$ cat config.mk
export PLATFORM = asap7
export DESIGN_NAME = encrypt_feeder_flat
export DESIGN_NICKNAME = d
export VERILOG_FILES = /design/src/rtl/encrypt_feeder_if.sv /design/src/rtl/encrypt_feeder.sv /design/src/flat_wrapper.sv
export SDC_FILE = /design/constraint.sdc
export NUM_CORES = 1
export LEC_CHECK = 0
export ABC_AREA = 1
export BUFFER_PORTS_ARGS = -buffer_cell BUFx2_ASAP7_75t_R
export CAP_MARGIN = 20
export CELL_PAD_IN_SITES_DETAIL_PLACEMENT = 1
export CELL_PAD_IN_SITES_GLOBAL_PLACEMENT = 2
export CORE_MARGIN = 0.75
export CORE_UTILIZATION = 30
export CORNER = BC
export CTS_BUF_LIST = BUFx4_ASAP7_75t_R BUFx8_ASAP7_75t_R
export CTS_CLUSTER_DIAMETER = 30
export DETAILED_ROUTE_END_ITERATION = 16
export GPL_TIMING_DRIVEN = 1
export PLACE_DENSITY = 0.89
export SETUP_SLACK_MARGIN = 40.0
export SLEW_MARGIN = 5
export SYNTH_ARGS = -nofsm -noshare
export SYNTH_HDL_FRONTEND = slang
export SYNTH_SLANG_ARGS = --single-unit
$ cat constraint.sdc
# times in ps, capacitances in fF
create_clock -name clk -period 190 [get_ports clk]
set_input_delay 19 -clock clk [delete_from_list [all_inputs] [get_ports clk]]
set_output_delay 19 -clock clk [all_outputs]
set_load 2 [all_outputs]
$ cat src/rtl/encrypt_feeder_if.sv
// Word stream interface used on both sides of the encrypt feeder.
// Handshake: a word moves on a rising clock edge where valid and ready are
// both 1. Once the master raises valid it keeps valid and data stable until
// that transfer. ready may change freely and never depends on valid in the
// same cycle.
interface encrypt_feeder_if #(
  parameter int W = 32
);
  logic         valid;
  logic         ready;
  logic [W-1:0] data;

  modport master (output valid, output data, input ready);
  modport slave  (input valid, input data, output ready);
endinterface

$ cat src/rtl/encrypt_feeder.sv
// Collects plaintext words into one block, hands the block and the held key
// to an external encrypt core, waits (with a timeout) for the core, then
// streams the ciphertext back out one word at a time, first word = MSW.
// Only one block is in flight; input is refused from START until DRAIN ends.
// BLOCK_W must be a whole multiple of WORD_W.
module encrypt_feeder #(
  parameter int WORD_W         = 32,
  parameter int BLOCK_W        = 128,
  parameter int TIMEOUT_CYCLES = 1024
) (
  input  logic               clk,
  input  logic               rst_n,
  input  logic [BLOCK_W-1:0] key_in,
  input  logic               key_we,
  encrypt_feeder_if.slave    s,
  output logic               enc_start,
  input  logic               enc_finished,
  output logic [BLOCK_W-1:0] enc_plaintext,
  output logic [BLOCK_W-1:0] enc_key,
  input  logic [BLOCK_W-1:0] enc_ciphertext,
  encrypt_feeder_if.master   m,
  output logic               busy,
  output logic               timeout_err,
  output logic [1:0]         dbg_state
);

  localparam int NWORDS = BLOCK_W / WORD_W;
  localparam int CNT_W  = (NWORDS > 1) ? $clog2(NWORDS) : 1;
  localparam int TMO_W  = $clog2(TIMEOUT_CYCLES + 1);
  localparam logic [CNT_W-1:0] LAST_WORD = CNT_W'(NWORDS - 1);
  localparam logic [TMO_W-1:0] TMO_LAST  = TMO_W'(TIMEOUT_CYCLES - 1);

  typedef enum logic [1:0] {
    ST_COLLECT = 2'd0,
    ST_START   = 2'd1,
    ST_WAIT    = 2'd2,
    ST_DRAIN   = 2'd3
  } state_t;

  state_t             state_q;
  logic [CNT_W-1:0]   in_cnt_q;
  logic [CNT_W-1:0]   out_cnt_q;
  logic [TMO_W-1:0]   wait_cnt_q;
  logic [BLOCK_W-1:0] pt_q;
  logic [BLOCK_W-1:0] pt_d;
  logic [BLOCK_W-1:0] key_q;
  logic [BLOCK_W-1:0] out_q;
  logic               tmo_err_q;
  logic               s_ready_q;
  logic               enc_start_q;
  logic               m_valid_q;
  logic               busy_q;

  // Plaintext with the incoming word dropped into the slot of the current word index.
  always_comb begin
    pt_d = pt_q;
    for (int k = 0; k < NWORDS; k++) begin
      if (in_cnt_q == CNT_W'(k)) begin
        pt_d[BLOCK_W-1-k*WORD_W -: WORD_W] = s.data;
      end
    end
  end

  // Control FSM with registered handshake/status outputs and the datapath registers.
  always_ff @(posedge clk) begin
    if (!rst_n) begin
      state_q     <= ST_COLLECT;
      in_cnt_q    <= '0;
      out_cnt_q   <= '0;
      wait_cnt_q  <= '0;
      pt_q        <= '0;
      key_q       <= '0;
      out_q       <= '0;
      tmo_err_q   <= 1'b0;
      s_ready_q   <= 1'b1;
      enc_start_q <= 1'b0;
      m_valid_q   <= 1'b0;
      busy_q      <= 1'b0;
    end else begin
      case (state_q)
        ST_COLLECT: begin
          if (key_we) key_q <= key_in;
          if (s.valid) begin
            pt_q <= pt_d;
            if (in_cnt_q == LAST_WORD) begin
              in_cnt_q    <= '0;
              state_q     <= ST_START;
              s_ready_q   <= 1'b0;
              enc_start_q <= 1'b1;
              busy_q      <= 1'b1;
            end else begin
              in_cnt_q <= in_cnt_q + CNT_W'(1);
            end
          end
        end
        ST_START: begin
          // Single-cycle start pulse; the timeout count begins fresh for this block.
          enc_start_q <= 1'b0;
          wait_cnt_q  <= '0;
          state_q     <= ST_WAIT;
        end
        ST_WAIT: begin
          // A finish on the final allowed cycle still counts as success.
          if (enc_finished) begin
            out_q     <= enc_ciphertext;
            out_cnt_q <= '0;
            m_valid_q <= 1'b1;
            state_q   <= ST_DRAIN;
          end else if (wait_cnt_q == TMO_LAST) begin
            tmo_err_q <= 1'b1;
            s_ready_q <= 1'b1;
            busy_q    <= 1'b0;
            state_q   <= ST_COLLECT;
          end else begin
            wait_cnt_q <= wait_cnt_q + TMO_W'(1);
          end
        end
        ST_DRAIN: begin
          if (key_we) key_q <= key_in;
          if (m.ready) begin
            // Shifting keeps the next word at the top of the register.
            out_q <= out_q << WORD_W;
            if (out_cnt_q == LAST_WORD) begin
              out_cnt_q <= '0;
              m_valid_q <= 1'b0;
              s_ready_q <= 1'b1;
              busy_q    <= 1'b0;
              state_q   <= ST_COLLECT;
            end else begin
              out_cnt_q <= out_cnt_q + CNT_W'(1);
            end
          end
        end
        default: begin
          state_q     <= ST_COLLECT;
          s_ready_q   <= 1'b1;
          enc_start_q <= 1'b0;
          m_valid_q   <= 1'b0;
          busy_q      <= 1'b0;
        end
      endcase
    end
  end

  assign s.ready       = s_ready_q;
  assign m.valid       = m_valid_q;
  assign m.data        = out_q[BLOCK_W-1 -: WORD_W];
  assign enc_start     = enc_start_q;
  assign enc_plaintext = pt_q;
  assign enc_key       = key_q;
  assign busy          = busy_q;
  assign timeout_err   = tmo_err_q;
  assign dbg_state     = state_q;

endmodule

$ cat src/flat_wrapper.sv
// flat-port wrapper written by rule: the top's interface ports become plain ports
module encrypt_feeder_flat 
#(
  parameter int WORD_W         = 32,
  parameter int BLOCK_W        = 128,
  parameter int TIMEOUT_CYCLES = 1024
)
  (clk, rst_n, key_in, key_we, enc_start, enc_finished, enc_plaintext, enc_key, enc_ciphertext, busy, timeout_err, dbg_state, s_valid, s_data, s_ready, m_valid, m_data, m_ready);
  encrypt_feeder_if s_i ();
  encrypt_feeder_if m_i ();
  input  logic clk;
  input  logic rst_n;
  input  logic [BLOCK_W-1:0] key_in;
  input  logic key_we;
  output logic enc_start;
  input  logic enc_finished;
  output logic [BLOCK_W-1:0] enc_plaintext;
  output logic [BLOCK_W-1:0] enc_key;
  input  logic [BLOCK_W-1:0] enc_ciphertext;
  output logic busy;
  output logic timeout_err;
  output logic [1:0] dbg_state;
  input wire logic [$bits(s_i.valid)-1:0] s_valid;
  input wire logic [$bits(s_i.data)-1:0] s_data;
  output wire logic [$bits(s_i.ready)-1:0] s_ready;
  output wire logic [$bits(m_i.valid)-1:0] m_valid;
  output wire logic [$bits(m_i.data)-1:0] m_data;
  input wire logic [$bits(m_i.ready)-1:0] m_ready;
  assign s_i.valid = s_valid;
  assign s_i.data = s_data;
  assign s_ready = s_i.ready;
  assign m_valid = m_i.valid;
  assign m_data = m_i.data;
  assign m_i.ready = m_ready;
  encrypt_feeder #(.WORD_W(WORD_W), .BLOCK_W(BLOCK_W), .TIMEOUT_CYCLES(TIMEOUT_CYCLES)) u_core (.clk(clk), .rst_n(rst_n), .key_in(key_in), .key_we(key_we), .s(s_i), .enc_start(enc_start), .enc_finished(enc_finished), .enc_plaintext(enc_plaintext), .enc_key(enc_key), .enc_ciphertext(enc_ciphertext), .m(m_i), .busy(busy), .timeout_err(timeout_err), .dbg_state(dbg_state));
endmodule
$ cat asap7_excerpts/config.mk
# Some lines of asap7/config.mk
# The design's config.mk overrides what is set with ?=.
export DONT_USE_CELLS          = *x1p*_ASAP7* *xp*_ASAP7*
export DONT_USE_CELLS          += SDF* ICG*
export IO_PLACER_H             ?= M4
export IO_PLACER_V             ?= M5
export PLACE_DENSITY ?= 0.60
export MIN_ROUTING_LAYER       ?= M2
export MIN_CLK_ROUTING_LAYER   ?= M4
export MAX_ROUTING_LAYER       ?= M7
$ cat asap7_excerpts/tech.lef
# Some lines of asap7/lef/asap7_tech_1x_201209.lef
LAYER M1
  TYPE ROUTING ;
  DIRECTION VERTICAL ;
  PITCH 0.036 ;
  WIDTH 0.018 ;
END M1
LAYER M2
  TYPE ROUTING ;
  DIRECTION HORIZONTAL ;
  WIDTH 0.018 ;
  PITCH 0.045 0.036 ;
END M2
LAYER M3
  TYPE ROUTING ;
  DIRECTION VERTICAL ;
  PITCH 0.036 ;
  WIDTH 0.018 ;
END M3
LAYER M4
  TYPE ROUTING ;
  DIRECTION HORIZONTAL ;
  PITCH 0.048 ;
  WIDTH 0.024 ;
END M4
LAYER M5
  TYPE ROUTING ;
  DIRECTION VERTICAL ;
  PITCH 0.048 ;
  WIDTH 0.024 ;
END M5
LAYER M6
  TYPE ROUTING ;
  DIRECTION HORIZONTAL ;
  PITCH 0.064 ;
  WIDTH 0.032 ;
END M6
LAYER M7
  TYPE ROUTING ;
  DIRECTION VERTICAL ;
  PITCH 0.064 ;
  WIDTH 0.032 ;
  TYPE ROUTING ;
  DIRECTION VERTICAL ;
END M7
# Some lines of asap7/lef/asap7sc7p5t_28_R_1x_220121a.lef
SITE asap7sc7p5t
  CLASS CORE ;
  SIZE 0.054 BY 0.270 ;
END asap7sc7p5t
$ cat asap7_excerpts/setRC.tcl
# Some lines of asap7/setRC.tcl
# Resistance in kohm and capacitance in fF, per um of wire. Final timing uses extracted values instead.
set_layer_rc -layer M2 -resistance 4.62311E-02 -capacitance 1.84542E-01
set_layer_rc -layer M3 -resistance 3.63251E-02 -capacitance 1.53955E-01
set_layer_rc -layer M4 -resistance 2.03083E-02 -capacitance 1.89434E-01
set_layer_rc -layer M5 -resistance 1.93005E-02 -capacitance 1.71593E-01
set_layer_rc -layer M6 -resistance 1.18619E-02 -capacitance 1.76146E-01
set_layer_rc -layer M7 -resistance 1.25311E-02 -capacitance 1.47030E-01
set_wire_rc -signal -resistance 3.23151E-02 -capacitance 1.73323E-01
set_wire_rc -clock -resistance 5.13971E-02 -capacitance 1.44549E-01
$ cat asap7_excerpts/cells.lib
/* Parts of the Liberty data used for synthesis and timing (excerpt, values as in the source).
   Cells: for some kinds of gate, the type with the most total area after synthesis of run 1. Some
   cells of the worst setup path after synthesis of run 1 are included. Delay tables are given for
   some arcs of that path, cut to the rows and columns near its slews and loads. Units and nominal
   conditions, the same in each file, are given once. Everything else is left out. */
/* asap7/lib/NLDM/asap7sc7p5t_INVBUF_RVT_FF_nldm_220122.lib.gz */
library (asap7sc7p5t_INVBUF_RVT_FF_nldm_211120) {
  delay_model : table_lookup;
  capacitive_load_unit (1,ff);
  leakage_power_unit : "1pW";
  time_unit : "1ps";
  voltage_unit : "1V";
  input_threshold_pct_fall : 50;
  input_threshold_pct_rise : 50;
  nom_temperature : 0;
  nom_voltage : 0.77;
  output_threshold_pct_fall : 50;
  output_threshold_pct_rise : 50;
  slew_lower_threshold_pct_fall : 10;
  slew_lower_threshold_pct_rise : 10;
  slew_upper_threshold_pct_fall : 90;
  slew_upper_threshold_pct_rise : 90;
  operating_conditions (PVT_0P77V_0C) {
    process : 1;
    temperature : 0;
    voltage : 0.77;
  }
  lu_table_template (delay_template_7x7_x1) {
    variable_1 : input_net_transition;
    variable_2 : total_output_net_capacitance;
  }
  cell (BUFx12f_ASAP7_75t_R) {
    area : 0.26244;
    pin (Y) {
      direction : output;
      function : "A";
      max_capacitance : 368.64;
      timing () {
        related_pin : "A";
        timing_sense : positive_unate;
        timing_type : combinational;
        cell_rise (delay_template_7x7_x1) {
          index_1 ("10, 20");
          index_2 ("23.04, 46.08");
          values ( \
            "18.3575, 24.2125", \
            "20.8807, 26.7487" \
          );
        }
      }
    }
    pin (A) {
      direction : input;
      capacitance : 2.60175;
    }
  }
  cell (BUFx6f_ASAP7_75t_R) {
    area : 0.1458;
    pin (Y) {
      direction : output;
      function : "A";
      max_capacitance : 184.32;
      timing () {
        related_pin : "A";
        timing_sense : positive_unate;
        timing_type : combinational;
        cell_fall (delay_template_7x7_x1) {
          index_1 ("10, 20");
          index_2 ("5.76, 11.52");
          values ( \
            "14.9841, 17.745", \
            "18.0847, 20.795" \
          );
        }
      }
    }
    pin (A) {
      direction : input;
      capacitance : 1.33316;
    }
  }
  cell (INVx1_ASAP7_75t_R) {
    area : 0.04374;
    leakage_power () {
      value : 32.6162;
    }
    pin (Y) {
      direction : output;
      function : "!A";
      max_capacitance : 46.08;
    }
    pin (A) {
      direction : input;
      capacitance : 0.683716;
    }
  }
  cell (INVx5_ASAP7_75t_R) {
    area : 0.10206;
    pin (Y) {
      direction : output;
      function : "!A";
      max_capacitance : 184.32;
      timing () {
        related_pin : "A";
        timing_sense : negative_unate;
        timing_type : combinational;
        cell_rise (delay_template_7x7_x1) {
          index_1 ("5, 10, 20, 40");
          index_2 ("2.88, 5.76, 11.52");
          values ( \
            "4.66341, 6.25112, 9.39835", \
            "5.95016, 7.91316, 11.0604", \
            "7.76345, 10.3755, 14.3689", \
            "10.2751, 13.7184, 19.1328" \
          );
        }
      }
    }
    pin (A) {
      direction : input;
      capacitance : 3.22842;
    }
  }
}
/* asap7/lib/NLDM/asap7sc7p5t_OA_RVT_FF_nldm_211120.lib.gz */
library (asap7sc7p5t_OA_RVT_FF_nldm_211120) {
  lu_table_template (delay_template_7x7_x1) {
    variable_1 : input_net_transition;
    variable_2 : total_output_net_capacitance;
  }
  cell (OA211x2_ASAP7_75t_R) {
    area : 0.11664;
    leakage_power () {
      value : 109.87;
    }
    pin (Y) {
      direction : output;
      function : "(A1 * B * C) + (A2 * B * C)";
      max_capacitance : 92.16;
      timing () {
        related_pin : "A1";
        timing_sense : positive_unate;
        timing_type : combinational;
        cell_rise (delay_template_7x7_x1) {
          index_1 ("5, 10, 20");
          index_2 ("1.44, 2.88");
          values ( \
            "19.359, 22.2435", \
            "20.7787, 23.5675", \
            "23.5121, 26.3686" \
          );
        }
      }
    }
    pin (A1) {
      direction : input;
      capacitance : 0.541166;
    }
    pin (A2) {
      direction : input;
      capacitance : 0.570419;
    }
    pin (B) {
      direction : input;
      capacitance : 0.437017;
    }
    pin (C) {
      direction : input;
      capacitance : 0.447261;
    }
  }
}
/* asap7/lib/NLDM/asap7sc7p5t_SIMPLE_RVT_FF_nldm_211120.lib.gz */
library (asap7sc7p5t_SIMPLE_RVT_FF_nldm_250407) {
  lu_table_template (delay_template_7x7) {
    variable_1 : input_net_transition;
    variable_2 : total_output_net_capacitance;
  }
  cell (NAND2x1_ASAP7_75t_R) {
    area : 0.08748;
    cell_leakage_power : 73.0228;
    leakage_power () {
      value : 73.0228;
    }
    pin (Y) {
      direction : output;
      function : "(!A) + (!B)";
      max_capacitance : 46.08;
    }
    pin (A) {
      direction : input;
      capacitance : 1.07898;
    }
    pin (B) {
      direction : input;
      capacitance : 1.08055;
    }
  }
  cell (NAND2x2_ASAP7_75t_R) {
    area : 0.1458;
    pin (Y) {
      direction : output;
      function : "(!A) + (!B)";
      max_capacitance : 92.16;
      timing () {
        related_pin : "B";
        timing_sense : negative_unate;
        timing_type : combinational;
        cell_fall (delay_template_7x7) {
          index_1 ("10, 20");
          index_2 ("5.76, 11.52, 23.04");
          values ( \
            "11.2237, 17.1119, 28.8092", \
            "13.9841, 20.1783, 31.9038" \
          );
        }
      }
    }
    pin (A) {
      direction : input;
      capacitance : 2.09909;
    }
    pin (B) {
      direction : input;
      capacitance : 2.22176;
    }
  }
  cell (NOR2x1_ASAP7_75t_R) {
    area : 0.08748;
    cell_leakage_power : 45.8729;
    leakage_power () {
      value : 45.8729;
    }
    pin (Y) {
      direction : output;
      function : "(!A * !B)";
      max_capacitance : 46.08;
    }
    pin (A) {
      direction : input;
      capacitance : 1.08944;
    }
    pin (B) {
      direction : input;
      capacitance : 1.10419;
    }
  }
  cell (NOR2x2_ASAP7_75t_R) {
    area : 0.1458;
    pin (Y) {
      direction : output;
      function : "(!A * !B)";
      max_capacitance : 92.16;
      timing () {
        related_pin : "B";
        timing_sense : negative_unate;
        timing_type : combinational;
        cell_fall (delay_template_7x7) {
          index_1 ("5, 10, 20");
          index_2 ("1.44, 2.88, 5.76");
          values ( \
            "5.86813, 7.70801, 11.1926", \
            "7.20706, 9.18673, 12.7118", \
            "8.93499, 11.553, 15.7468" \
          );
        }
      }
    }
    pin (A) {
      direction : input;
      capacitance : 2.10831;
    }
    pin (B) {
      direction : input;
      capacitance : 2.22658;
    }
  }
}
/* asap7/lib/NLDM/asap7sc7p5t_SEQ_RVT_FF_nldm_220123.lib */
library (asap7sc7p5t_SEQ_RVT_FF_nldm_220123) {
  lu_table_template (delay_template_7x7) {
    variable_1 : input_net_transition;
    variable_2 : total_output_net_capacitance;
  }
  cell (DFFHQNx1_ASAP7_75t_R) {
    area : 0.2916;
    leakage_power () {
      value : 150.698;
    }
    pin (QN) {
      direction : output;
      function : "IQN";
      max_capacitance : 46.08;
      timing () {
        related_pin : "CLK";
        timing_sense : non_unate;
        timing_type : rising_edge;
        cell_fall (delay_template_7x7) {
          index_1 ("5, 10, 20");
          index_2 ("0.72, 1.44");
          values ( \
            "32.221, 35.789", \
            "33.746, 37.3171", \
            "36.461, 40.0331" \
          );
        }
      }
    }
    pin (CLK) {
      direction : input;
      capacitance : 0.52201;
    }
    pin (D) {
      direction : input;
      capacitance : 0.62135;
    }
    ff (IQN,IQNN) {
      clocked_on : "CLK";
      next_state : "!D";
    }
  }
}
# The excerpt's cells in the synthesized netlist of run 1
[synth_cells_by_type]
columns = ["lib_cell", "n", "area_um2"]
rows = [
  ["DFFHQNx1", 406, 118.390],
  ["OA211x2", 353, 41.174],
  ["NAND2x1", 379, 33.155],
  ["INVx1", 446, 19.508],
  ["NOR2x1", 153, 13.384],
  ["BUFx12f", 10, 2.624],
  ["NAND2x2", 6, 0.875],
  ["NOR2x2", 2, 0.292],
  ["BUFx6f", 1, 0.146],
  ["INVx5", 1, 0.102],
  ["types not in the excerpt (14)", 398, 34.365],
  ["all cells", 2155, 264.015],
]

# Worst setup path after synthesis of run 1, arc by arc
# Ideal clock, no wire load.
[synth_path_start]
path_kind = "register to register"
launch_clk_at_ps = 0.0
[synth_path_arcs]
columns = ["lib_cell", "pins", "edges", "in_slew_ps", "load_fF", "arc_delay_ps", "out_arrival_ps"]
rows = [
  ["DFFHQNx1", "CLK->QN", "rise->fall", 0.0, 1.33, 33.7, 33.7],
  ["BUFx6f", "A->Y", "fall->fall", 16.7, 8.94, 18.6, 52.3],
  ["INVx5", "A->Y", "fall->rise", 11.2, 4.85, 7.6, 59.8],
  ["NOR2x2", "B->Y", "rise->fall", 9.1, 5.09, 11.6, 71.4],
  ["NAND2x2", "B->Y", "fall->rise", 18.8, 2.90, 12.6, 84.1],
  ["NAND2x2", "B->Y", "rise->fall", 16.9, 8.69, 16.2, 100.3],
  ["INVx3", "A->Y", "fall->rise", 24.1, 3.87, 11.4, 111.7],
  ["BUFx12f", "A->Y", "rise->rise", 13.9, 23.99, 19.6, 131.3],
  ["BUFx2", "A->Y", "rise->rise", 17.8, 5.37, 22.3, 153.6],
  ["OA211x2", "A1->Y", "rise->rise", 19.0, 0.62, 21.6, 175.3],
]
[synth_capture]
t_arrival_ps = 175.3
required_ps = 174.8
path_slack_ps = -0.4

==> results of run 1 <==
cell families (layout without fill, tap and decap cells):
group | after synthesis | count (layout) | share of synthesized area (%)
AO/OA/AOI/OAI | 527 | 527 | 21.95
buffers and inverters | 634 | 1900 | 13.49
flip-flops | 406 | 406 | 44.84
AND/OR/NAND/NOR | 588 | 589 | 19.72
worst max-delay path, stage by stage, from the launching register on:
cell      delay, ps
DFFHQNx2         54
BUFx3            22
OAI21x1          13
NOR2x2           15
BUFx6f           21
BUFx12f          19
NAND2x1          12
OA211x2          21
metal layers:
layer | routed length [um] | track usage [%] | share of wire (%)
M2 | 3215 | 21.53 | 36
M3 | 4287 | 21.15 | 48
M4 | 1012 | 4.784 | 11
M5 | 460 | 3.112 | 5.1
M6 | 0 | 0 | 0
M7 | 0 | 0 | 0
layout by cell type (no fill, tap or decap), types with 2 or more instances in the layout:
cell type  count
INVx2          4
NOR2x2        11
BUFx3         58
NAND2x1      369
BUFx12f       27
BUFx4         18
OA211x2      353
INVx1        443
AO21x1       105
AND2x2         9
NAND2x2       17
BUFx16f        2
AOI21x1       24
BUFx6f        47
BUFx8         52
BUFx2       1227
INVx3          2
OAI21x1        9
OA21x2        35
INVx5          3
AND3x1        36
NOR2x1       144
INVx4          4
BUFx4f        10
DFFHQNx1     405
sequential cells by signal, summed over array words and instances (netlist names), 2 cells and up:
register              count
u_core.in_cnt_q           2
u_core.enc_plaintext    128
u_core.dbg_state          2
u_core.out_cnt_q          2
u_core.wait_cnt_q        11
u_core.out_q            128
u_core.enc_key          128
per-stage QoR:
stage / cell area, um2 / setup slack [ps] / utilization, % / instances
3_5_place_dp: 312.3 / -12.23 / 35.79 / 2942
6_report: 380.1 / -9.918 / 43.57 / 3695
2_1_floorplan: 265.9 / -0.3970 / - / 2155
3_3_place_gp: 312.3 / -10.80 / 35.79 / 2942
4_1_cts: 373.3 / -2.245 / 42.79 / 3645
5_1_grt: 380.1 / -14.58 / 43.57 / 3695
worst max path at each step:
| stage | cells past startpoint | slack, ps | endpoint |
|---|---|---|---|
| floorplan | 9 | -0.4 | u_core.out_q[100] |
| global placement | 7 | -11 | u_core.enc_key[127] |
| detailed placement | 7 | -12 | u_core.enc_key[2] |
| CTS | 7 | -2 | u_core.enc_key[14] |
| global route | 7 | -15 | u_core.enc_key[43] |
| finish | 7 | -10 | u_core.enc_key[9] |
layout make-up:
cell class | instances | area share, %
Tap cell | 273 | 2.094
Sequential cell | 406 | 31.15
Clock inverter | 8 | 0.2301
Clock buffer | 70 | 2.877
Timing Repair Buffer | 1373 | 29.15
Inverter | 449 | 5.224
Multi-Input combinational cell | 1116 | 29.27
power by group:
group | leakage, nW | internal (mW) | switching (mW)
clock network | 9.81 | 1.48 | 1.23
registers | 66.2 | 4.75 | 0.512
logic | 173 | 2.91 | 2.92
total | 249 | 9.14 | 4.66
synthesized netlist by cell type:
cell type / n
INVx5: 1
NAND2x1: 379
BUFx6f: 1
BUFx2: 146
NAND2x2: 6
AND3x1: 36
OA21x2: 35
INVx2: 1
AOI211x1: 1
INVx3: 1
BUFx3: 28
DFFHQNx1: 406
OR4x1: 1
INVx1: 446
NOR2x1: 153
NOR2x2: 2
AOI21x1: 24
AND2x2: 9
OAI21x1: 9
AO21x1: 105
OA211x2: 353
NAND3x1: 1
NOR3x1: 1
BUFx12f: 10
what timing repair did:
| action | 4_1_cts | 5_1_grt |
|---|---|---|
| pin swaps | 11 | 23 |
| endpoints found under the hold margin | 391 | 28 |
| hold buffers | 608 | 33 |
| cloned | 5 | 12 |
| gates resized for setup | 57 | 47 |
| setup buffers | 12 | 5 |
| setup endpoints to repair | 700 | 700 |
==> metrics.md, run 1 <==
| Metric | Value |
|---|---|
| Vias in the first global route | `23335` |
| Vias per cell | `6.433` |
| Hold_ws | `3.730 ps` |
| Total gr overflow | `0` |
| Maxcap violations | `0` |
| Reg2reg end | `u_core.enc_key[9]` |
| Hold Crit Endpoint | `u_core.out_q[5]` |
| Achievable Freq | `roughly 5000 MHz` |
| Hold Crit Class | `in2reg` |
| Die Span Y | `31.17 um` |
| Worst-Skew Late Latency | `just under 70 ps` |
| Final HPWL DP | `5276 um` |
| Post-synthesis average cell area | `0.1225 um2` |
| Setup Crit Path Kind | `reg2reg` |
| Syn Nets | `~2400` |
| FF+latch count, synth | `406` |
| Failing checks | `negative setup slack` |
| Clock transition at the registers of the reported paths | `11 ps` |
| Final period utilization | `105.2%` |
| Final #Nets | `3690` |
| Routability cong. | `between 0.5 and 0.6` |
| Power Total | `13.80 mW` |
| Vias | `23769` |
| Final setup skew | `5.123 ps` |
| Die W | `around 31 um` |
| Worst r2r src | `u_core.dbg_state[0]` |
| Post-route worst setup slack | `-9.918 ps` |
| Worst Setup SP | `u_core.dbg_state[0]` |
| DRT antenna net count | `0` |
| CP endpoint kind | `flop` |
| Core area | `~870 um2` |
| # DRC | `0` |
| Multi-input logic area | `111.3 um2` |
| Syn Std Cell Area | `about 260 um2` |
| Synth area leader | `DFFHQNx1` |
| Peak VDD IR | `0.01061 V` |
| Rel. slew slack | `between 70% and 80%` |
| Slew Limit Fails | `0` |
| PwrDens | `36310 mW/mm2` |
| Ranking of synthesized cells by area | `DFFHQNx1, OA211x2, NAND2x1, INVx1, NOR2x1` |
| # diodes | `0` |
| Global-route wire length before repair | `12850 um` |
| Ys Warns | `1` |
| Area delta synth->final | `43.98%` |
| Drt total wl | `8975 um` |
| CTS Root Cell | `BUFx8` |
| CTS sink count | `406` |
| CTS Buf Count | `50` |
| Top cell type's share of synthesized area | `44.84%` |
| GRT Util Overall | `10.37%` |
| Count of cell types in the netlist | `24` |
| Initial DRC Count | `471` |
| FF-to-FF path depth | `7` |
| Initial core utilization | `30.26%` |
| Largest net degree at the start of global routing | `62` |
| R2r setup slk | `-10 ps` |
| Measured slew at the worst slew-check pin | `between 70 and 80 ps` |
| Post-synthesis sequential area ratio | `44.84%` |
| Layout fillers | `5822` |
| Status | `finished with violations` |
| Setup TNS | `-722.5 ps` |
| Final min period | `roughly 200 ps` |
| P_leak | `249.0 nW` |
| TritonCTS clock tree | `built` |
| Critical Path RT | `about 250 ps` |
| Post-Synthesis Cells | `2155` |
| Fin. Hold Viols | `0` |
| CP max FO | `22` |
| H-tree levels | `2` |
| Drt pass-1 iters | `5` |
| Final setup viols | `roughly 200` |
| Die area | `approximately 1000 um2` |
| CP startpoint kind | `flop` |
| I/O Buffers | `roughly 590` |
| Register area | `~120 um2` |
| Rows | `~110` |
| Critical path data arrival time | `approximately 260 ps` |
| Hold Crit Depth | `5` |
| RSZ-0062 raised after global routing | `true` |
| DR WL/cell | `2.429 um` |
| Layout cell share with drive strength beyond 1 | `55.03%` |
| I/O pin total | `between 500 and 600` |
| HP Start | `enc_ciphertext[5]` |
| CTS Buffer Depth | `3` |
No activity file was read; power rests on OpenSTA's default activity.
==> run 2: changes to the inputs <==
--- a/config.mk
+++ b/config.mk
@@ -10,7 +10,6 @@
 export CAP_MARGIN = 20
 export CELL_PAD_IN_SITES_DETAIL_PLACEMENT = 1
 export CELL_PAD_IN_SITES_GLOBAL_PLACEMENT = 2
-export CORE_MARGIN = 0.75
 export CORE_UTILIZATION = 30
 export CORNER = BC
 export CTS_BUF_LIST = BUFx4_ASAP7_75t_R BUFx8_ASAP7_75t_R
@@ -19,7 +18,7 @@
 export GPL_TIMING_DRIVEN = 1
 export PLACE_DENSITY = 0.89
 export SETUP_SLACK_MARGIN = 40.0
-export SLEW_MARGIN = 5
+export SLEW_MARGIN = 20
 export SYNTH_ARGS = -nofsm -noshare
 export SYNTH_HDL_FRONTEND = slang
 export SYNTH_SLANG_ARGS = --single-unit
==> run 2 against run 1 <==
- the flow still finishes with violations (negative setup slack)
- first-iteration DRC count is 4.0% higher
- clock power increased by 6%
- worst hold slack better by 0.97 ps
- sequential share of layout area fell by 0.26 points
- utilization up 0.44 points
- worst setup slack improved by 7.2 ps
- wire length rose by 4.1%
- critical path depth up 2
- critical path type unchanged
==> metrics.md, run 2 (synthesis gave the netlist of run 1 again) <==
| Metric | Value |
|---|---|
| Maxcap violations | `0 (unchanged)` |
| Post-route worst setup slack | `-2.757 ps (+7.161 ps)` |
| Setup Crit Path Kind | `reg2reg` |
| Final #Nets | `3700 (+0.27%)` |
| Hold_ws | `4.700 ps (+0.9700 ps)` |
| Commonest non-fill, non-tap cell in the layout | `BUFx2` |
| Worst-Skew Late Latency | `68 ps (about the same)` |
| CTS Root Cell | `BUFx8` |
| Placement Cell Area | `312.7 um2 (+0.12%)` |
| Critical-path top delay cell | `DFFHQNx1` |
| Critical path data arrival time | `251 ps (-8 ps)` |
| Failing checks | `negative setup slack` |
| Clock transition at the registers of the reported paths | `11 ps (about the same)` |
| H-tree levels | `2 (unchanged)` |
| Measured slew at the worst slew-check pin | `83.49 ps (+7.383 ps)` |
| Fin. Hold Viols | `0 (unchanged)` |
| Placed insts | `2945 (+0.10%)` |
| Rel. slew slack | `73.91% (-2.3 points)` |
| Drt total wl | `9343 um (+4.1%)` |
| Slew Limit Fails | `0 (unchanged)` |
| CP endpoint kind | `flop` |
| Global-route wire length before repair | `13570 um (+5.6%)` |
| Final Util | `44.01% (+0.44 points)` |
| Total gr overflow | `0 (unchanged)` |
| Rows | `109 (unchanged)` |
| Achievable Freq | `5188 MHz (+3.7%)` |
| Power Total | `14.32 mW (+3.7%)` |
| Status | `finished with violations` |
| R2r setup slk | `-3 ps (+7 ps)` |
| Pre-CTS setup slack | `-7.457 ps (+4.772 ps)` |
| CTS Buf Count | `50 (unchanged)` |
| # diodes | `0 (unchanged)` |
| Die area | `0.001003 mm2 (+3.2%)` |
| Routability cong. | `0.5677 (-0.33%)` |
| Post-Layout Cell Count | `3713 (+0.49%)` |
| TritonCTS clock tree | `built` |
| Layout cell share with drive strength beyond 1 | `55.44% (+0.41 points)` |
| # DRC | `0 (unchanged)` |
| Vias per cell | `6.532 (+1.5%)` |
| Final period utilization | `101.5% (-3.8 points)` |
| Drt pass-1 iters | `5 (unchanged)` |
| Core area | `870.9 um2 (-0.18%)` |
| Flop pwr share | `36.7% (-1.4 points)` |
| Largest net degree at the start of global routing | `61 (-1.6%)` |
| CTS Buffer Depth | `3 (unchanged)` |
| CP startpoint kind | `flop` |
| Setup TNS | `-38.38 ps (+684.1 ps)` |
| I/O Buffers | `588 (unchanged)` |
| Final HPWL DP | `5469 um (+3.7%)` |
| Power Internal | `9.501 mW (+3.9%)` |
| DRT antenna net count | `0 (unchanged)` |
| RSZ-0062 raised after global routing | `true` |
| Final min period | `192.8 ps (-7.161 ps)` |
| P_leak | `250.5 nW (+0.63%)` |
| Vias | `24253 (+2.0%)` |
| Final setup viols | `29 (-86%)` |
| Initial DRC Count | `490 (+4.0%)` |
| CP max FO | `5 (-77%)` |
| Clock power frac | `20.0% (+0.4 points)` |
| Sw Ratio | `33.64% (-0.12 points)` |
| Commonest non-fill, non-tap cells in the layout | `BUFx2, INVx1, DFFHQNx1` |
| Critical Path RT | `248 ps (about the same)` |
| Gate power share | `43.3% (+1.1 points)` |
| Final setup skew | `5.701 ps (+0.5784 ps)` |
| I/O pin total | `589 (unchanged)` |
| Initial core utilization | `30.32% (+0.055 points)` |
| Post-route cell area | `383.3 um2 (+0.83%)` |
| GRT Util Overall | `10.68% (+0.32 points)` |
| Die W | `31.67 um (+1.6%)` |
| Max stage delay on crit path | `37 ps (-17 ps)` |
| Area delta synth->final | `45.17%` |
| Die Span Y | `31.67 um (+1.6%)` |
| CTS sink count | `406 (unchanged)` |
| Vias in the first global route | `23782 (+1.9%)` |
| Crit-path cells | `BUFx6f -> BUFx3 -> OAI21x1 -> NOR2x2 -> BUFx3 -> BUFx6f -> BUFx12f -> NAND2x1 -> OA211x2` |
| PwrDens | `37360 mW/mm2 (+2.9%)` |
| Peak VDD IR | `0.008530 V (-20%)` |
| Hold Crit Class | `in2reg` |
| DR WL/cell | `2.516 um (+3.6%)` |
| Net switching power | `4.816 mW (+3.4%)` |
-- run 2: per-layer routing --
| layer | GRT usage, % | up-vias | routed length [um] |
|---|---|---|---|
| M1 | - | 9287 | - |
| M2 | 21.99 | 12974 | 3288 |
| M3 | 21.89 | 1572 | 4481 |
| M4 | 4.746 | 412 | 1078 |
| M5 | 3.534 | 4 | 488 |
| M6 | 0 | 4 | 0 |
| M7 | 0 | - | 5 |
-- run 2: final timing paths --
check,startpoint,to,cells past startpoint
max,u_core.dbg_state[0],u_core.enc_key[54],9
min,enc_ciphertext[0],u_core.out_q[0],5
min reg2reg,u_core.wait_cnt_q[10],u_core.wait_cnt_q[10],1
max reg2reg,u_core.dbg_state[0],u_core.enc_key[54],9
-- run 2: final cells by class --
type | count | area [um2]
fillers | 5757 | 487.6
flip-flops and latches | 406 | 118.4
repair buffers | 1382 | 112.4
multi-input cells | 1116 | 111.7
inverters | 449 | 19.84
clock buffers | 75 | 11.81
well taps | 273 | 7.961
clock inverters | 11 | 1.050
repair inverters | 1 | 0.1458
-- run 2: what timing repair did --
item / CTS / global route
setup buffers: 8 / 4
endpoints found under the hold margin: 390 / 22
pin swaps: 15 / 5
gates cloned: 26 / 6
hold buffers: 615 / 23
resized for setup: 88 / 21
endpoints found under the setup margin: 698 / 700
-- run 2: critical path, delay by kind of cell, from the launching register on --
family,cells,cell delay [ps]
AO/OA/AOI/OAI,2,34
buffers and inverters,5,82
flip-flops,1,37
AND/OR/NAND/NOR,2,25
-- run 2: power by group through the flow --
stage | combinational (mW) | sequential [mW] | clock [mW]
2_1_floorplan | 3.85 | 5.27 | 0
3_3_place_gp | 5.07 | 5.31 | 0
4_1_cts | 5.92 | 5.22 | 2.88
5_1_grt | 6.45 | 5.29 | 3.00
3_5_place_dp | 5.10 | 5.32 | 0
6_report | 6.20 | 5.25 | 2.87
==> run 3: changes to the inputs <==
--- a/config.mk
+++ b/config.mk
@@ -5,20 +5,20 @@
 export SDC_FILE = /design/constraint.sdc
 export NUM_CORES = 1
 export LEC_CHECK = 0
-export ABC_AREA = 1
 export BUFFER_PORTS_ARGS = -buffer_cell BUFx2_ASAP7_75t_R
 export CAP_MARGIN = 20
 export CELL_PAD_IN_SITES_DETAIL_PLACEMENT = 1
 export CELL_PAD_IN_SITES_GLOBAL_PLACEMENT = 2
-export CORE_UTILIZATION = 30
+export CORE_UTILIZATION = 31
 export CORNER = BC
 export CTS_BUF_LIST = BUFx4_ASAP7_75t_R BUFx8_ASAP7_75t_R
 export CTS_CLUSTER_DIAMETER = 30
 export DETAILED_ROUTE_END_ITERATION = 16
 export GPL_TIMING_DRIVEN = 1
-export PLACE_DENSITY = 0.89
+export PLACE_DENSITY = 0.9
 export SETUP_SLACK_MARGIN = 40.0
 export SLEW_MARGIN = 20
 export SYNTH_ARGS = -nofsm -noshare
 export SYNTH_HDL_FRONTEND = slang
 export SYNTH_SLANG_ARGS = --single-unit
+export TNS_END_PERCENT = 20
==> run 3 against run 2 <==
- the flow still finishes with violations (negative setup slack)
- wire length increased by 14%
- final cell count fell by 3.5%
- utilization increased by 3.7 points
- via count grew 4.7%
- critical endpoint is now u_core.out_q[109]
- largest cell class is now non-clock buffers
- highest routed layer unchanged
==> metrics.md, run 3 <==
| Metric | Value |
|---|---|
| CP max FO | `14 (+9)` |
| Failing checks | `negative setup slack` |
| Ranking of synthesized cells by area | `DFFHQNx1, OA211x2, NAND2x1, AOI211x1, INVx1` |
| CP startpoint kind | `flop` |
| Core area | `808.3 um2 (-7.2%)` |
| Synth area leader | `DFFHQNx1` |
| FF-to-FF path depth | `7 (-2)` |
| Syn Nets | `2199 (-10%)` |
| Register area | `118.4 um2 (unchanged)` |
| CP endpoint kind | `flop` |
| DR WL/cell | `2.974 um (+18%)` |
| Die W | `30.58 um (-3.4%)` |
| Final min period | `202.8 ps (+10.01 ps)` |
| Drt total wl | `10650 um (+14%)` |
| Hold Crit Class | `in2reg` |
| Post-synth top cells | `DFFHQNx1, OA211x2, INVx1, NAND2x1, BUFx2` |
| Final Util | `47.70% (+3.7 points)` |
| Largest net degree at the start of global routing | `49 (-20%)` |
| Final HPWL DP | `5754 um (+5.2%)` |
| Final setup viols | `281 (+870%)` |
| Worst-Skew Late Latency | `66 ps (-2 ps)` |
| RSZ-0062 raised after global routing | `true` |
| Achievable Freq | `4932 MHz (-4.9%)` |
| Count of cell types in the netlist | `31 (+29%)` |
| H-tree levels | `2 (unchanged)` |
| Commonest non-fill, non-tap cells in the layout | `BUFx2, DFFHQNx1, OA211x2` |
| CTS Buf Count | `48 (-4.0%)` |
| Setup Crit Path Kind | `reg2reg` |
| Post-synthesis average cell area | `0.1330 um2 (+8.5%)` |
| Maxcap violations | `0 (unchanged)` |
| Rows | `105 (-3.7%)` |
| Fin. Hold Viols | `0 (unchanged)` |
| Rel. slew slack | `72.73% (-1.2 points)` |
| DRT antenna net count | `0 (unchanged)` |
| Routability cong. | `0.5870 (+3.4%)` |
| Final #Nets | `3578 (-3.3%)` |
| Post-synth ARST share | `0% (unchanged)` |
| Critical Path RT | `244 ps (-4 ps)` |
| CTS Buffer Depth | `3 (unchanged)` |
| Power Total | `14.49 mW (+1.2%)` |
| I/O Buffers | `588 (unchanged)` |
| Final period utilization | `106.7% (+5.3 points)` |
| P_leak | `253.1 nW (+1.0%)` |
| Layout fillers | `5455 (-5.2%)` |
| Top cell type's share of synthesized area | `46.74% (+1.9 points)` |
| Drt pass-1 iters | `4 (-1)` |
| Post-synthesis sequential area ratio | `46.74% (+1.9 points)` |
| Global-route wire length before repair | `13870 um (+2.2%)` |
| Multi-input logic area | `107.8 um2 (-3.5%)` |
| Layout cell share with drive strength beyond 1 | `62.04% (+6.6 points)` |
| Hold Crit Depth | `3 (-2)` |
| Peak VDD IR | `0.009745 V (+14%)` |
| Setup TNS | `-1230 ps (-1191 ps)` |
| Critical path data arrival time | `257 ps (+6 ps)` |
| Pre-CTS setup slack | `-7.154 ps (+0.3028 ps)` |
| Final setup skew | `4.060 ps (-1.641 ps)` |
| Syn Std Cell Area | `253.3 um2 (-4.1%)` |
| Vias | `25400 (+4.7%)` |
| Die Span Y | `30.58 um (-3.4%)` |
| Measured slew at the worst slew-check pin | `87.25 ps (+3.760 ps)` |
| Clock transition at the registers of the reported paths | `14 ps (+2 ps)` |
| Area delta synth->final | `52.22%` |
| Slew Limit Fails | `0 (unchanged)` |
| # DRC | `0 (unchanged)` |
| GRT Util Overall | `11.79% (+1.1 points)` |
| CTS Root Cell | `BUFx8` |
| Post-route worst setup slack | `-12.77 ps (-10.01 ps)` |
| Vias in the first global route | `23775 (-0.029%)` |
| Most common cell in the netlist | `DFFHQNx1` |
| Post-Synthesis Cells | `1905 (-12%)` |
| Initial core utilization | `31.33% (+1.0 points)` |
| Status | `finished with violations` |
| Total gr overflow | `0 (unchanged)` |
| Ys Warns | `1 (unchanged)` |
| CTS sink count | `406 (unchanged)` |
| # diodes | `0 (unchanged)` |
| Commonest non-fill, non-tap cell in the layout | `BUFx2` |
| Initial DRC Count | `558 (+14%)` |
| TritonCTS clock tree | `built` |
| FF+latch count, synth | `406 (unchanged)` |
| I/O pin total | `589 (unchanged)` |
| PwrDens | `37590 mW/mm2 (+0.63%)` |
| Die area | `935.3 um2 (-6.7%)` |
| Main synth FF type | `DFFHQNx1` |
| Vias per cell | `7.091 (+8.6%)` |
run 3: worst max-delay path, stage by stage (launching register included):
cell and delay, ps:
DFFHQNx1 39, BUFx3 17, BUFx3 13, AND3x4 19
AO21x2 29, BUFx6f 22, OA211x2 30, AOI211x1 17
run 3: worst paths after layout:
check,from,endpoint,slack (ps)
setup / recovery,u_core.dbg_state[0],u_core.out_q[109],-13
hold / removal,rst_n,u_core.out_q[26],4
setup reg to reg,u_core.dbg_state[0],u_core.out_q[109],-13
hold reg to reg,u_core.timeout_err,u_core.timeout_err,38
run 3: logic make-up (layout without fill, tap and decap cells):
family                 count (synthesis)  in the layout  synth area share [%]
AOI/OAI and AO/OA                    612            613                 29.20
buffers and inverters                533           1945                 11.62
DFF                                  406            406                 46.74
and+or+nand+nor                      354            355                 12.43
run 3: per-stage QoR:
stage | cells | hold slack, ps | area [um2]
after floorplan | 1905 | 29.71 | 255.9
final | 3582 | 4.048 | 385.5
after global routing | 3582 | -0.7319 | 385.5
after global placement | 2684 | 36.46 | 304.7
after CTS | 3382 | -20.48 | 367.2
after detailed placement | 2684 | 36.65 | 304.7
run 3: area by class of cell:
class	count	share of cell area, %
Sequential cell	406	30.71
Clock inverter	9	0.1664
Clock buffer	76	3.241
Tap cell	263	1.989
Timing Repair Buffer	1523	32.09
Inverter	337	3.854
Multi-Input combinational cell	968	27.95
run 3: metal layers:
layer  up-vias  track usage (%)  wire, um
M1        9156                -         -
M2       13803            22.58      3279
M3        1875            26.65      5665
M4         556            4.313      1071
M5           6            3.393       622
M6           4                0         1
M7           -                0        10
run 3: what timing repair did:
action                     in CTS  in global routing
setup buffers                  22                 11
resized for setup              73                 69
setup endpoints to repair     699                701
gates cloned                   27                  9
hold endpoints to repair      392                170
hold buffers                  564                180
pin swaps                      25                 55
run 3: where the power goes:
part	leakage [nW]	switching (mW)	internal (mW)	total, mW
Sequential	66.1	0.566	4.69	5.26
Clock	11.2	1.26	1.69	2.95
Combinational	176	3.05	3.23	6.28
